## src/rtl/segment_chaser_multi.sv

```systemverilog
`default_nettype none
// ============================================================================
// Module   : segment_chaser_multi
// Purpose  : Multi-digit 7-segment chaser with SYNC / PERIMETER / CASCADE
//            rings, direction, hold, prescaled auto-step and wrap pulse.
// Revision : 1.0 - initial release
// ============================================================================
module segment_chaser_multi #(
    parameter int NUM_DIGITS = 4,
    parameter int DIV_W      = 16,
    localparam int POS_W     = $clog2(6 * NUM_DIGITS)
) (
    input  logic                    clk,
    input  logic                    async_nreset,
    input  logic                    step_re,
    input  logic                    auto_en,
    input  logic [DIV_W-1:0]        period,
    input  logic                    dir,
    input  logic                    hold,
    input  logic [1:0]              mode,
    output logic [8*NUM_DIGITS-1:0] display,
    output logic [POS_W-1:0]        pos,
    output logic                    wrap
);

    localparam logic [1:0] c_mode_sync      = 2'd0;
    localparam logic [1:0] c_mode_perimeter = 2'd1;
    localparam logic [1:0] c_mode_cascade   = 2'd2;

    logic [1:0]       r_mode;
    logic [POS_W-1:0] r_pos;
    logic [DIV_W-1:0] r_presc;
    logic             r_wrap;

    logic [POS_W-1:0] w_last;
    logic             w_tick;
    logic             w_step;
    logic [7:0]       w_sync_seg;
    logic [7:0]       w_casc_seg;
    logic [POS_W-1:0] w_casc_digit;

    // Last valid ring position for the active geometry; mode 3 behaves as SYNC.
    always_comb begin
        w_last = POS_W'(5);
        case (r_mode)
            c_mode_perimeter: w_last = POS_W'(2 * NUM_DIGITS + 3);
            c_mode_cascade:   w_last = POS_W'(6 * NUM_DIGITS - 1);
            default:          w_last = POS_W'(5);
        endcase
    end

    assign w_tick = auto_en & ~hold & (r_presc == period);
    assign w_step = (step_re | w_tick) & ~hold;

    always_ff @(posedge clk or negedge async_nreset) begin
        if (!async_nreset) begin
            r_mode  <= c_mode_sync;
            r_pos   <= '0;
            r_presc <= '0;
            r_wrap  <= 1'b0;
        end else if (mode != r_mode) begin
            // A geometry change restarts the ring and outranks any pending step.
            r_mode  <= mode;
            r_pos   <= '0;
            r_presc <= '0;
            r_wrap  <= 1'b0;
        end else begin
            r_wrap <= 1'b0;

            if (!auto_en) begin
                r_presc <= '0;
            end else if (!hold) begin
                r_presc <= w_tick ? '0 : r_presc + DIV_W'(1);
            end

            if (w_step) begin
                if (!dir) begin
                    if (r_pos == w_last) begin
                        r_pos  <= '0;
                        r_wrap <= 1'b1;
                    end else begin
                        r_pos <= r_pos + POS_W'(1);
                    end
                end else begin
                    if (r_pos == '0) begin
                        r_pos  <= w_last;
                        r_wrap <= 1'b1;
                    end else begin
                        r_pos <= r_pos - POS_W'(1);
                    end
                end
            end
        end
    end

    assign w_sync_seg   = 8'h01 << r_pos;
    assign w_casc_digit = r_pos / POS_W'(6);
    assign w_casc_seg   = 8'h01 << (r_pos % POS_W'(6));

    for (genvar k = 0; k < NUM_DIGITS; k++) begin : g_digit
        logic [7:0] w_seg;

        // Perimeter runs clockwise: top row left-to-right, right edge down,
        // bottom row right-to-left, left edge up.
        always_comb begin
            w_seg = 8'h00;
            case (r_mode)
                c_mode_perimeter: begin
                    if (r_pos == POS_W'(k)) begin
                        w_seg = 8'h01;
                    end else if (k == NUM_DIGITS - 1 && r_pos == POS_W'(NUM_DIGITS)) begin
                        w_seg = 8'h02;
                    end else if (k == NUM_DIGITS - 1 && r_pos == POS_W'(NUM_DIGITS + 1)) begin
                        w_seg = 8'h04;
                    end else if (r_pos == POS_W'(2 * NUM_DIGITS + 1 - k)) begin
                        w_seg = 8'h08;
                    end else if (k == 0 && r_pos == POS_W'(2 * NUM_DIGITS + 2)) begin
                        w_seg = 8'h10;
                    end else if (k == 0 && r_pos == POS_W'(2 * NUM_DIGITS + 3)) begin
                        w_seg = 8'h20;
                    end
                end
                c_mode_cascade: begin
                    if (w_casc_digit == POS_W'(k)) begin
                        w_seg = w_casc_seg;
                    end
                end
                default: w_seg = w_sync_seg;
            endcase
        end

        assign display[8*k +: 8] = w_seg;
    end

    assign pos  = r_pos;
    assign wrap = r_wrap;

endmodule
`default_nettype wire

```

## config.mk

```make
export PLATFORM = asap7
export DESIGN_NAME = segment_chaser_multi
export DESIGN_NICKNAME = d
export VERILOG_FILES = /design/src/rtl/segment_chaser_multi.sv
export SDC_FILE = /design/constraint.sdc
export NUM_CORES = 1
export LEC_CHECK = 0
export BUFFER_PORTS_ARGS = -buffer_cell BUFx2_ASAP7_75t_R
export CORE_UTILIZATION = 55
export CORNER = BC
export DETAILED_ROUTE_END_ITERATION = 6
export PLACE_DENSITY_LB_ADDON = 0.15
export SLEW_MARGIN = 15
export SYNTH_ARGS = -nofsm -noshare
export SYNTH_HDL_FRONTEND = slang
export SYNTH_SLANG_ARGS = --single-unit
```

## constraint.sdc

```tcl
# times in ps, capacitances in fF
create_clock -name clk -period 490 [get_ports clk]
set_clock_uncertainty 15 [all_clocks]
set_input_delay 73.5 -clock clk [delete_from_list [all_inputs] [get_ports clk]]
set_output_delay 73.5 -clock clk [all_outputs]
set_load 2 [all_outputs]
```

==> results of run 1 <==
critical path, cell delays in order (launching register included):
cell         delay [ps]
DFFASRHQNx1          83
INVx1                43
AND3x1               37
AND3x1               21
INVx1                 5
OA211x2              26
AOI21x1               9
BUFx2                17
cell usage in the layout (no fill, tap or decap):
cell and instances:
AND3x1 27, AO22x1 2, OR3x1 10, AO32x1 7
AOI21x1 5, NAND2x1 9, OR2x2 2, AND4x1 4
OAI22x1 2, INVx3 1, XNOR2x2 17, OR5x1 6
OA21x2 6, AO221x1 7, BUFx2 64, AO21x1 23
OA211x2 7, AND2x4 1, XOR2x2 9, DFFASRHQNx1 24
TIEHIx1 24, NOR2x1 17, OR4x1 5, OA31x2 1
INVx1 18, OAI21x1 8, AND2x2 31
per-stage QoR:
stage	worst slack [ps]	hold slack, ps	utilization (%)
after floorplan	220	36.5	-
after global placement	168	38.3	66.7
after detailed placement	167	38.9	66.7
after CTS	121	18.6	67.2
after global routing	109	17.1	67.2
final	117	18.7	67.2
worst paths after layout:
kind | endpoint | depth (start not counted)
max in group asynchronous | r_presc[15] | 1
setup / recovery | display[8] | 7
hold / removal | r_mode[1] | 1
hold reg to reg | r_presc[8] | 2
min in group asynchronous | pos[0] | 1
setup reg to reg | r_presc[15] | 6
flip-flops by register name, indices dropped and copies added (netlist names):
signal   flops
r_presc     16
wrap         1
pos          5
r_mode       2
area by class of cell:
type	instances	area (sq um)	area share (%)
inverter	18	0.787	2.01
clock inverter	1	0.0729	0.186
multi-input combinational	206	21.9	55.9
clock buffer	3	0.219	0.558
tap	56	1.63	4.17
sequential	24	9.10	23.2
timing repair buffer	61	4.45	11.3
tie	24	1.05	2.68
per-layer routing:
metal  wire (um)  GRT usage [%]
M5            35           3.10
M7             0              0
M2           236           19.9
M6             0              0
M3           361           18.0
M4            80           2.47
logic make-up (layout without fill, tap and decap cells):
family                    after synthesis  after routing  synth area share, %
AOI/OAI and AO/OA                      68             68                 22.7
xor gates and xnor gates               26             26                 12.5
buffers and inverters                  38             83                 6.75
DFF                                    24             24                 27.3
other                                   1             24                0.131
and+or+nand+nor                       112            112                 30.5
power groups by stage:
stage | Combinational, uW | Sequential (uW) | Clock [uW]
after global placement | 65.9 | 50.3 | 0
after floorplan | 54.2 | 46.7 | 0
after global routing | 68.9 | 49.2 | 35.6
after detailed placement | 65.9 | 50.3 | 0
final | 66.3 | 49.0 | 33.5
after CTS | 66.1 | 48.9 | 34.0
==> key figures, run 1 <==
Final layout
  • Area growth syn-to-layout: 17.8%
  • # diodes: 0
  • Non-filler cells, final: 393
  • Fill cells: 357
  • Nets: around 360
  • Share of layout cells above drive strength 1: 41.2%
  • Design area: between 30 and 40 sq um

Worst hold path
  • Hold_sp: mode[1]
  • HP Class: primary input to flip-flop

Route
  • Routed WL per cell: 1.82 um
  • Drt first pass iters: 4
  • DR vias: 2820
  • Initial DRC Count: approximately 70
  • DRC: 0
  • Post-route ant nets: 0
  • Via density: 7.18
  • Final WL: a little over 700 um

Setup path
  • Reg2reg start: r_presc[1]
  • Critical path data arrival time: 284 ps
  • Crit start category: flip-flop
  • Critical Path Start: pos[0]
  • CP Max Fanout: 16
  • CP Capture Type: output port
  • Critical path data required time: 402 ps
  • WS Path Type: flip-flop to output port
  • R2r setup slk: 201 ps

Synth
  • Syn Inst Count: roughly 270
  • Ys flop type: DFFASRHQNx1
  • Register area share after synthesis: approximately 27%
  • Average cell area after synthesis: about 0.12 sq um
  • Top-count cell post-synth: AND2x2
  • Warning count from the yosys run: 1
  • FFs w/ async S/R, synth: 100%
  • Synth top cells by count: AND2x2, AND3x1, DFFASRHQNx1, AO21x1, BUFx2
  • Top cell type by total area after synthesis: DFFASRHQNx1
  • Cell area after synthesis: 33.3 sq um
  • Share of the synthesized area in the top cell type: a little over a quarter
  • Top cells by area, synth: DFFASRHQNx1, XNOR2x2, AND2x2
  • Synth Register Bits: 24
  • Synth unique cells: 26

Pwr
  • Clock power share: 22.5%
  • Comb pwr share: around 45%
  • Net Switching: 62.4 uW
  • VDD IR max: 1.94 mV
  • Sw Ratio: 41.9%
  • Flop pwr share: 32.9%
  • Static leakage: ~0.023 uW
  • Internal: between 80 and 90 uW
  • Total power: 149 uW
  • Pwr per Cell Area: 3800 nW/um^2

CTS
  • Post-CTS sizing: 0
  • Postcts setup bufs: 0
  • CTS buffer count: 3
  • Reg clk slew, reported paths: ~33 ps
  • Clock sink count: 24
  • Clk buf depth: 2
  • Hold_buf cts: 0
  • Clock Tree Root: BUFx2
  • CTS tree: built
  • Worst-skew pair later-pin latency: 37 ps
  • H-tree Lvls: 1

Placed design
  • Dpl cell area: 38.9 sq um
  • GP Congestion: 0.574
  • Post-DP HPWL: ~570 um
  • PortBufs: 61
  • Inst Count DP: 389

Die
  • Core Footprint: 58.4 sq um
  • # rows: 28
  • I/O Pins: 62
  • Width of the die: 9.78 um
  • Die area: 95.6 sq um
  • Starting Density: 57.0%
  • Die Ht: 9.78 um

Timing
  • Final Critical Period: 373 ps
  • Slew Limit Fails: 0
  • Final hold vios: 0
  • Final worst-path cycle share: 76.1%
  • Final setup TNS: 0 ps
  • Final Setup Violations: 0
  • Actual slew at the worst max-slew pin: 99.5 ps
  • Slew headroom: roughly 69%
  • RSZ-0062 raised after global routing: false
  • Max Freq: 2680 MHz

Job
  • MaxCap Viol Count: 0

Global routing
  • Vias in the first global route: 2599
  • Largest net degree at the start of global routing: 25
  • GRT Total Usage: 8.93%
  • GRT overflow: 0
  • First-pass GRT wire length: ~1200 um

Run status
  • Status: complete, no violations
No activity file was read; power rests on OpenSTA's default activity.
==> inputs of run 2 (changes only) <==
==> constraint.sdc (replaced) <==
# times in ps, capacitances in fF
create_clock -name clk -period 350 [get_ports clk]
set_clock_uncertainty 15 [all_clocks]
set_input_delay 52.5 -clock clk [delete_from_list [all_inputs] [get_ports clk]]
set_output_delay 52.5 -clock clk [all_outputs]
set_load 2 [all_outputs]
==> run 2 against run 1 <==
Sequential share of layout area shrank 0.29 points. Clock-buffer cell count unchanged. Hold slack got worse by 15 ps. Worst setup slack worse by 97 ps. Combinational power is 49% higher. Global-route usage rose by 0.33 points. Sequential cell count unchanged. Register-to-register slack worse by 140 ps. Via count increased by 0.96%. Core utilization is 0.85 points higher. Largest cell class unchanged. Largest power group unchanged. Highest routed layer is now M6.
==> key figures, run 2 (synthesized netlist as in run 1, its figures left out) <==
Run status
  • Status: complete, no violations (unchanged)

Setup path
  • Slowest stage delay, CP: 72 ps (was 83 ps)
  • Critical path data arrival time: 262 ps (was 284 ps)
  • Crit start category: flip-flop (unchanged)
  • Cell Chain, Critical Path: INVx1 > AND2x2 > AND3x1 > AO221x1 > AND2x2 > AO221x1 > BUFx2 (was INVx1 > AND3x1 > AND3x1 > INVx1 > OA211x2 > AOI21x1 > BUFx2)
  • WS Path Type: flip-flop to output port (unchanged)
  • R2r setup slk: 61 ps (was 201 ps)
  • Reg2reg start: r_presc[1] (unchanged)
  • CP max-delay cell: DFFASRHQNx1 (unchanged)
  • Critical path data required time: 283 ps (was 402 ps)
  • CP Capture Type: output port (unchanged)
  • CP Capture Point: display[16] (was display[8])
  • CP Max Fanout: 11 (was 16)
  • Critical Path Start: pos[3] (was pos[0])
  • Worst reg2reg path depth: 6 (unchanged)
  • FF-to-FF End: r_presc[15] (unchanged)

Timing
  • Slew headroom: 75.1% (was 68.9%)
  • Worst setup margin: 20.3 ps (was 117 ps)
  • Slew Limit Fails: 0 (unchanged)
  • Final Setup Violations: 0 (unchanged)
  • Final Critical Period: 330 ps
  • Final setup TNS: 0 ps (unchanged)
  • Final hold vios: 0 (unchanged)
  • Max Freq: 3030 MHz
  • Final worst-path cycle share: 94.2%
  • Hold slack: 3.83 ps (was 18.7 ps)
  • Actual slew at the worst max-slew pin: 79.6 ps (was 99.5 ps)
  • RSZ-0062 raised after global routing: false (unchanged)

CTS
  • Clock Tree Root: BUFx2 (unchanged)
  • Clk buf depth: 2 (unchanged)
  • Reg clk slew, reported paths: 33 ps (about the same)
  • CTS buffer count: 3 (unchanged)
  • CTS tree: built (unchanged)
  • Clock sink count: 24 (unchanged)
  • Worst-skew pair later-pin latency: 37 ps (about the same)
  • H-tree Lvls: 1 (unchanged)
  • Postcts setup bufs: 0 (unchanged)

Die
  • Die Ht: 9.78 um (unchanged)
  • Core Footprint: 58.4 sq um (unchanged)
  • I/O Pins: 62 (unchanged)
  • Width of the die: 9.78 um (unchanged)
  • Die area: 95.6 sq um (unchanged)
  • Starting Density: 57.0% (unchanged)
  • # rows: 28 (unchanged)

Route
  • Final WL: 748 um (was 714 um)
  • Drt first pass iters: 4 (unchanged)
  • DRC: 0 (unchanged)
  • Post-route ant nets: 0 (unchanged)
  • Initial DRC Count: 64 (was 71)
  • Routed WL per cell: 1.87 um (was 1.82 um)
  • DR vias: 2847 (was 2820)
  • Via density: 7.14 (was 7.18)

Pwr
  • Clock power share: 22.2% (was 22.5%)
  • Internal: 122 uW (was 86.4 uW)
  • Comb pwr share: 47.0% (was 44.6%)
  • Pwr per Cell Area: 5290 nW/um^2 (was 3800 nW/um^2)
  • Net Switching: 87.8 uW (was 62.4 uW)
  • Sw Ratio: 41.8% (was 41.9%)
  • Flop pwr share: 30.9% (was 32.9%)
  • VDD IR max: 1.62 mV (was 1.94 mV)
  • Total power: 210 uW (was 149 uW)
  • Static leakage: 0.0236 uW (was 0.0229 uW)

Global routing
  • GRT Total Usage: 9.27% (was 8.93%)
  • Largest net degree at the start of global routing: 25 (unchanged)
  • Vias in the first global route: 2682 (was 2599)
  • First-pass GRT wire length: 1190 um (was 1160 um)
  • GRT overflow: 0 (unchanged)

Final layout
  • Fill cells: 348 (was 357)
  • Area growth syn-to-layout: 19.3% (was 17.8%)
  • Max FFs per register: 16 (unchanged)
  • Design area: 39.7 sq um (was 39.2 sq um)
  • Biggest register: r_presc (unchanged)
  • Commonest non-fill, non-tap cell in the layout: BUFx2 (unchanged)
  • # diodes: 0 (unchanged)
  • Commonest non-fill, non-tap cells in the layout: BUFx2, AND2x2, AND3x1 (unchanged)
  • Share of layout cells above drive strength 1: 42.3% (was 41.2%)
  • Nets: 368 (was 362)

Placed design
  • Dpl cell area: 39.3 sq um (was 38.9 sq um)
  • Post-DP HPWL: 598 um (was 565 um)
  • Place WS: 68.8 ps (was 167 ps)
  • GP Congestion: 0.589 (was 0.574)
  • PortBufs: 61 (unchanged)

Job
  • MaxCap Viol Count: 0 (unchanged)

Worst hold path
  • HP Class: primary input to asynchronous set/reset pin (was primary input to flip-flop)
-- run 2: cell count changes in the layout (fill, tap and decap cells not counted) --
cell / before / now
BUFx2: 64 / 66
BUFx3: 0 / 4
-- run 2: layout make-up --
type	count	area, sq um	share of cell area, %
Clock buffer	3	0.219	0.551
Clock inverter	1	0.0729	0.184
Inverter	18	0.787	1.98
Multi-Input combinational cell	206	21.9	55.2
Sequential cell	24	9.10	22.9
Tap cell	56	1.63	4.11
Tie cell	24	1.05	2.64
Timing Repair Buffer	67	4.94	12.4
-- run 2: how the worst min path moves through the flow --
stage,to,start,cells past startpoint
floorplan,pos[0],async_nreset,0
global placement,r_presc[8],r_presc[8],2
detailed placement,r_presc[8],r_presc[8],2
CTS,pos[0],async_nreset,1
global route,pos[0],async_nreset,1
finish,pos[0],async_nreset,1
-- run 2: stage by stage --
| step | cells | util, % |
|---|---|---|
| floorplan | 292 | - |
| global placement | 393 | 67.3 |
| detailed placement | 393 | 67.3 |
| CTS | 399 | 68.0 |
| global route | 399 | 68.0 |
| finish | 399 | 68.0 |
-- run 2: metal layers --
layer | up-vias | global-route usage [%] | wire, um
M7 | - | 0 | 0
M6 | 0 | 0 | 1
M5 | 2 | 2.93 | 33
M4 | 47 | 2.51 | 77
M3 | 231 | 20.3 | 397
M2 | 1495 | 19.0 | 238
M1 | 1072 | - | -
-- run 2: what timing repair did --
action	in CTS	in global routing
gates resized for setup	0	0
hold endpoints to repair	2	0
hold buffers	2	0
-- run 2: power groups by stage --
stage / registers [uW] / clock network, uW / logic, uW
after global placement: 66.8 / 0 / 97.6
after floorplan: 65.4 / 0 / 75.9
final: 64.8 / 46.5 / 98.6
after CTS: 64.8 / 46.7 / 98.4
after global routing: 65.1 / 49.4 / 102
after detailed placement: 66.8 / 0 / 97.7
-- run 2: critical path: cells and delay by family, from the launching register on --
family          cells  cell delay [ps]
compound gates      2               45
buf+inv             2               47
flops               1               72
simple gates        3               58
==> inputs of run 3 (changes only) <==
--- a/config.mk
+++ b/config.mk
@@ -5,8 +5,8 @@
 export SDC_FILE = /design/constraint.sdc
 export NUM_CORES = 1
 export LEC_CHECK = 0
-export BUFFER_PORTS_ARGS = -buffer_cell BUFx2_ASAP7_75t_R
-export CORE_UTILIZATION = 55
+export BUFFER_PORTS_ARGS = -buffer_cell BUFx4_ASAP7_75t_R
+export CORE_UTILIZATION = 35
 export CORNER = BC
 export DETAILED_ROUTE_END_ITERATION = 6
 export PLACE_DENSITY_LB_ADDON = 0.15
==> run 3 against run 2 <==
Sequential power fell by 1%. Critical path depth did not move. Via count is 3.2% lower. Clock power increased by 2%. Wire length is 5.5% higher. Combinational power rose by 9.5%. Power grew 4.7%. Critical endpoint unchanged. Largest power group unchanged.
==> key figures, run 3 (synthesized netlist as in run 1, its figures left out) <==
Worst hold path
  • HP Class: primary input to asynchronous set/reset pin (unchanged)

Route
  • DR vias: 2756 (was 2847)
  • Routed WL per cell: 1.90 um (was 1.87 um)
  • Post-route ant nets: 0 (unchanged)
  • Final WL: 789 um (was 748 um)
  • Initial DRC Count: 77 (was 64)
  • M2 WL: 324 um (was 238 um)
  • Drt first pass iters: 4 (unchanged)
  • Via density: 6.64 (was 7.14)
  • WL M3: 358 um (was 397 um)
  • DRC: 0 (unchanged)
  • Routed wl M4: 83 um (was 77 um)

Pwr
  • VDD IR max: 1.55 mV (was 1.62 mV)
  • Total power: 220 uW (was 210 uW)
  • Pwr per Cell Area: 5230 nW/um^2 (was 5290 nW/um^2)
  • Static leakage: 0.0259 uW (was 0.0236 uW)

Final layout
  • Share of layout cells above drive strength 1: 42.6% (was 42.3%)
  • Area growth syn-to-layout: 26.3% (was 19.3%)
  • # diodes: 0 (unchanged)
  • Max FFs per register: 16 (unchanged)
  • Biggest register: r_presc (unchanged)
  • Commonest non-fill, non-tap cells in the layout: BUFx4, AND2x2, AND3x1 (was BUFx2, AND2x2, AND3x1)
  • Final core utilization: 45.8% (was 68.0%)
  • Commonest non-fill, non-tap cell in the layout: BUFx4 (was BUFx2)
  • Nets: 370 (was 368)
  • Fill cells: 504 (was 348)

Global routing
  • First-pass GRT wire length: 1250 um (was 1190 um)
  • GRT overflow: 0 (unchanged)
  • Vias in the first global route: 2561 (was 2682)
  • GRT Total Usage: 6.88% (was 9.27%)
  • Largest net degree at the start of global routing: 25 (unchanged)

Placed design
  • Post-DP HPWL: 635 um (was 598 um)
  • GP Congestion: 0.564 (was 0.589)
  • PortBufs: 61 (unchanged)

Timing
  • RSZ-0062 raised after global routing: false (unchanged)
  • Final Setup Violations: 0 (unchanged)
  • Max Freq: 3030 MHz (about the same)
  • Final hold vios: 0 (unchanged)
  • Final worst-path cycle share: 94.2% (about the same)
  • Final setup TNS: 0 ps (unchanged)
  • Actual slew at the worst max-slew pin: 67.0 ps (was 79.6 ps)
  • Final Critical Period: 330 ps (about the same)
  • Slew Limit Fails: 0 (unchanged)
  • Slew headroom: 79.1% (was 75.1%)

Job
  • MaxCap Viol Count: 0 (unchanged)

Die
  • Starting Density: 36.2% (was 57.0%)
  • Core Footprint: 91.9 sq um (was 58.4 sq um)
  • I/O Pins: 62 (unchanged)
  • Width of the die: 11.8 um (was 9.78 um)
  • Die area: 138 sq um (was 95.6 sq um)
  • # rows: 35 (was 28)
  • Die Ht: 11.8 um (was 9.78 um)

Setup path
  • WS Path Type: flip-flop to output port (unchanged)
  • Crit start category: flip-flop (unchanged)
  • CP Max Fanout: 11 (unchanged)
  • Critical path data required time: 283 ps (about the same)
  • CP Capture Type: output port (unchanged)
  • Critical path data arrival time: 262 ps (about the same)

Run status
  • Status: complete, no violations (unchanged)

CTS
  • H-tree Lvls: 1 (unchanged)
  • Clock Tree Root: BUFx2 (unchanged)
  • Reg clk slew, reported paths: 34 ps (was 33 ps)
  • CTS buffer count: 3 (unchanged)
  • Worst-skew pair later-pin latency: 38 ps (was 37 ps)
  • Clock sink count: 24 (unchanged)
  • Clk buf depth: 2 (unchanged)
  • CTS tree: built (unchanged)
==> run 3: changes by cell type in the layout (fill, tap and decap cells not counted), sizes merged <==
cell / before / now
BUF: 70 / 72
==> run 3: area by class of cell <==
cell class / instances / area (sq um) / share of cell area [%]
clock buffers: 3 / 0.219 / 0.520
clock inverters: 1 / 0.0729 / 0.173
inverters: 18 / 0.787 / 1.87
multi-input cells: 206 / 21.9 / 52.1
flip-flops and latches: 24 / 9.10 / 21.6
well taps: 70 / 2.04 / 4.85
tie cells: 24 / 1.05 / 2.50
repair buffers: 69 / 6.88 / 16.4
==> run 3: metal layers <==
metal / part of all wire (%) / GRT usage (%)
M4: 11 / 2.25
M3: 45 / 13.3
M7: 0 / 0
M6: 0 / 0
M5: 2.8 / 1.48
M2: 41 / 16.5
==> run 3: metrics by stage <==
stage / area [sq um] / cells / setup WS [ps] / hold WS, ps
after floorplan: 34.3 / 292 / 79.7 / 20.6
after global placement: 41.5 / 408 / 70.5 / 38.7
after detailed placement: 41.5 / 408 / 65.5 / 39.4
after CTS: 42.0 / 414 / 19.9 / 0.170
after global routing: 42.0 / 415 / 10.1 / 8.83
final: 42.0 / 415 / 20.3 / 10.5
==> run 3: worst paths after layout <==
kind                               from  slack [ps]  depth (start not counted)     endpoint
max                              pos[3]          20                          7  display[16]
min                        async_nreset          11                          2   r_presc[2]
max reg2reg                  r_presc[1]          60                          6  r_presc[15]
min reg2reg                 r_presc[12]          40                          2  r_presc[12]
max in group asynchronous  async_nreset         291                          2       pos[3]
min in group clk                mode[0]          12                          2    r_mode[0]
==> run 3: where the power goes <==
| group | internal [uW] | total, uW | switching (uW) | leakage [uW] |
|---|---|---|---|---|
| Combinational | 56.1 | 108 | 52.3 | 0.0232 |
| Clock | 13.5 | 47.3 | 33.9 | 0.000179 |
| Sequential | 61.3 | 64.0 | 2.69 | 0.00244 |
| Total | 131 | 220 | 88.9 | 0.0259 |
==> run 3: critical path, cell delays in order, from the launching register on <==
cell,delay [ps]
DFFASRHQNx1,72
INVx1,30
AND2x2,27
AND3x1,14
AO221x1,26
AND2x2,17
AO221x1,19
BUFx4,19
==> run 3: what timing repair did <==
action | 4_1_cts | 5_1_grt
gates resized for setup | 0 | 0
endpoints found under the hold margin | 2 | 5
hold buffers | 2 | 1
setup buffers | 0 | 0
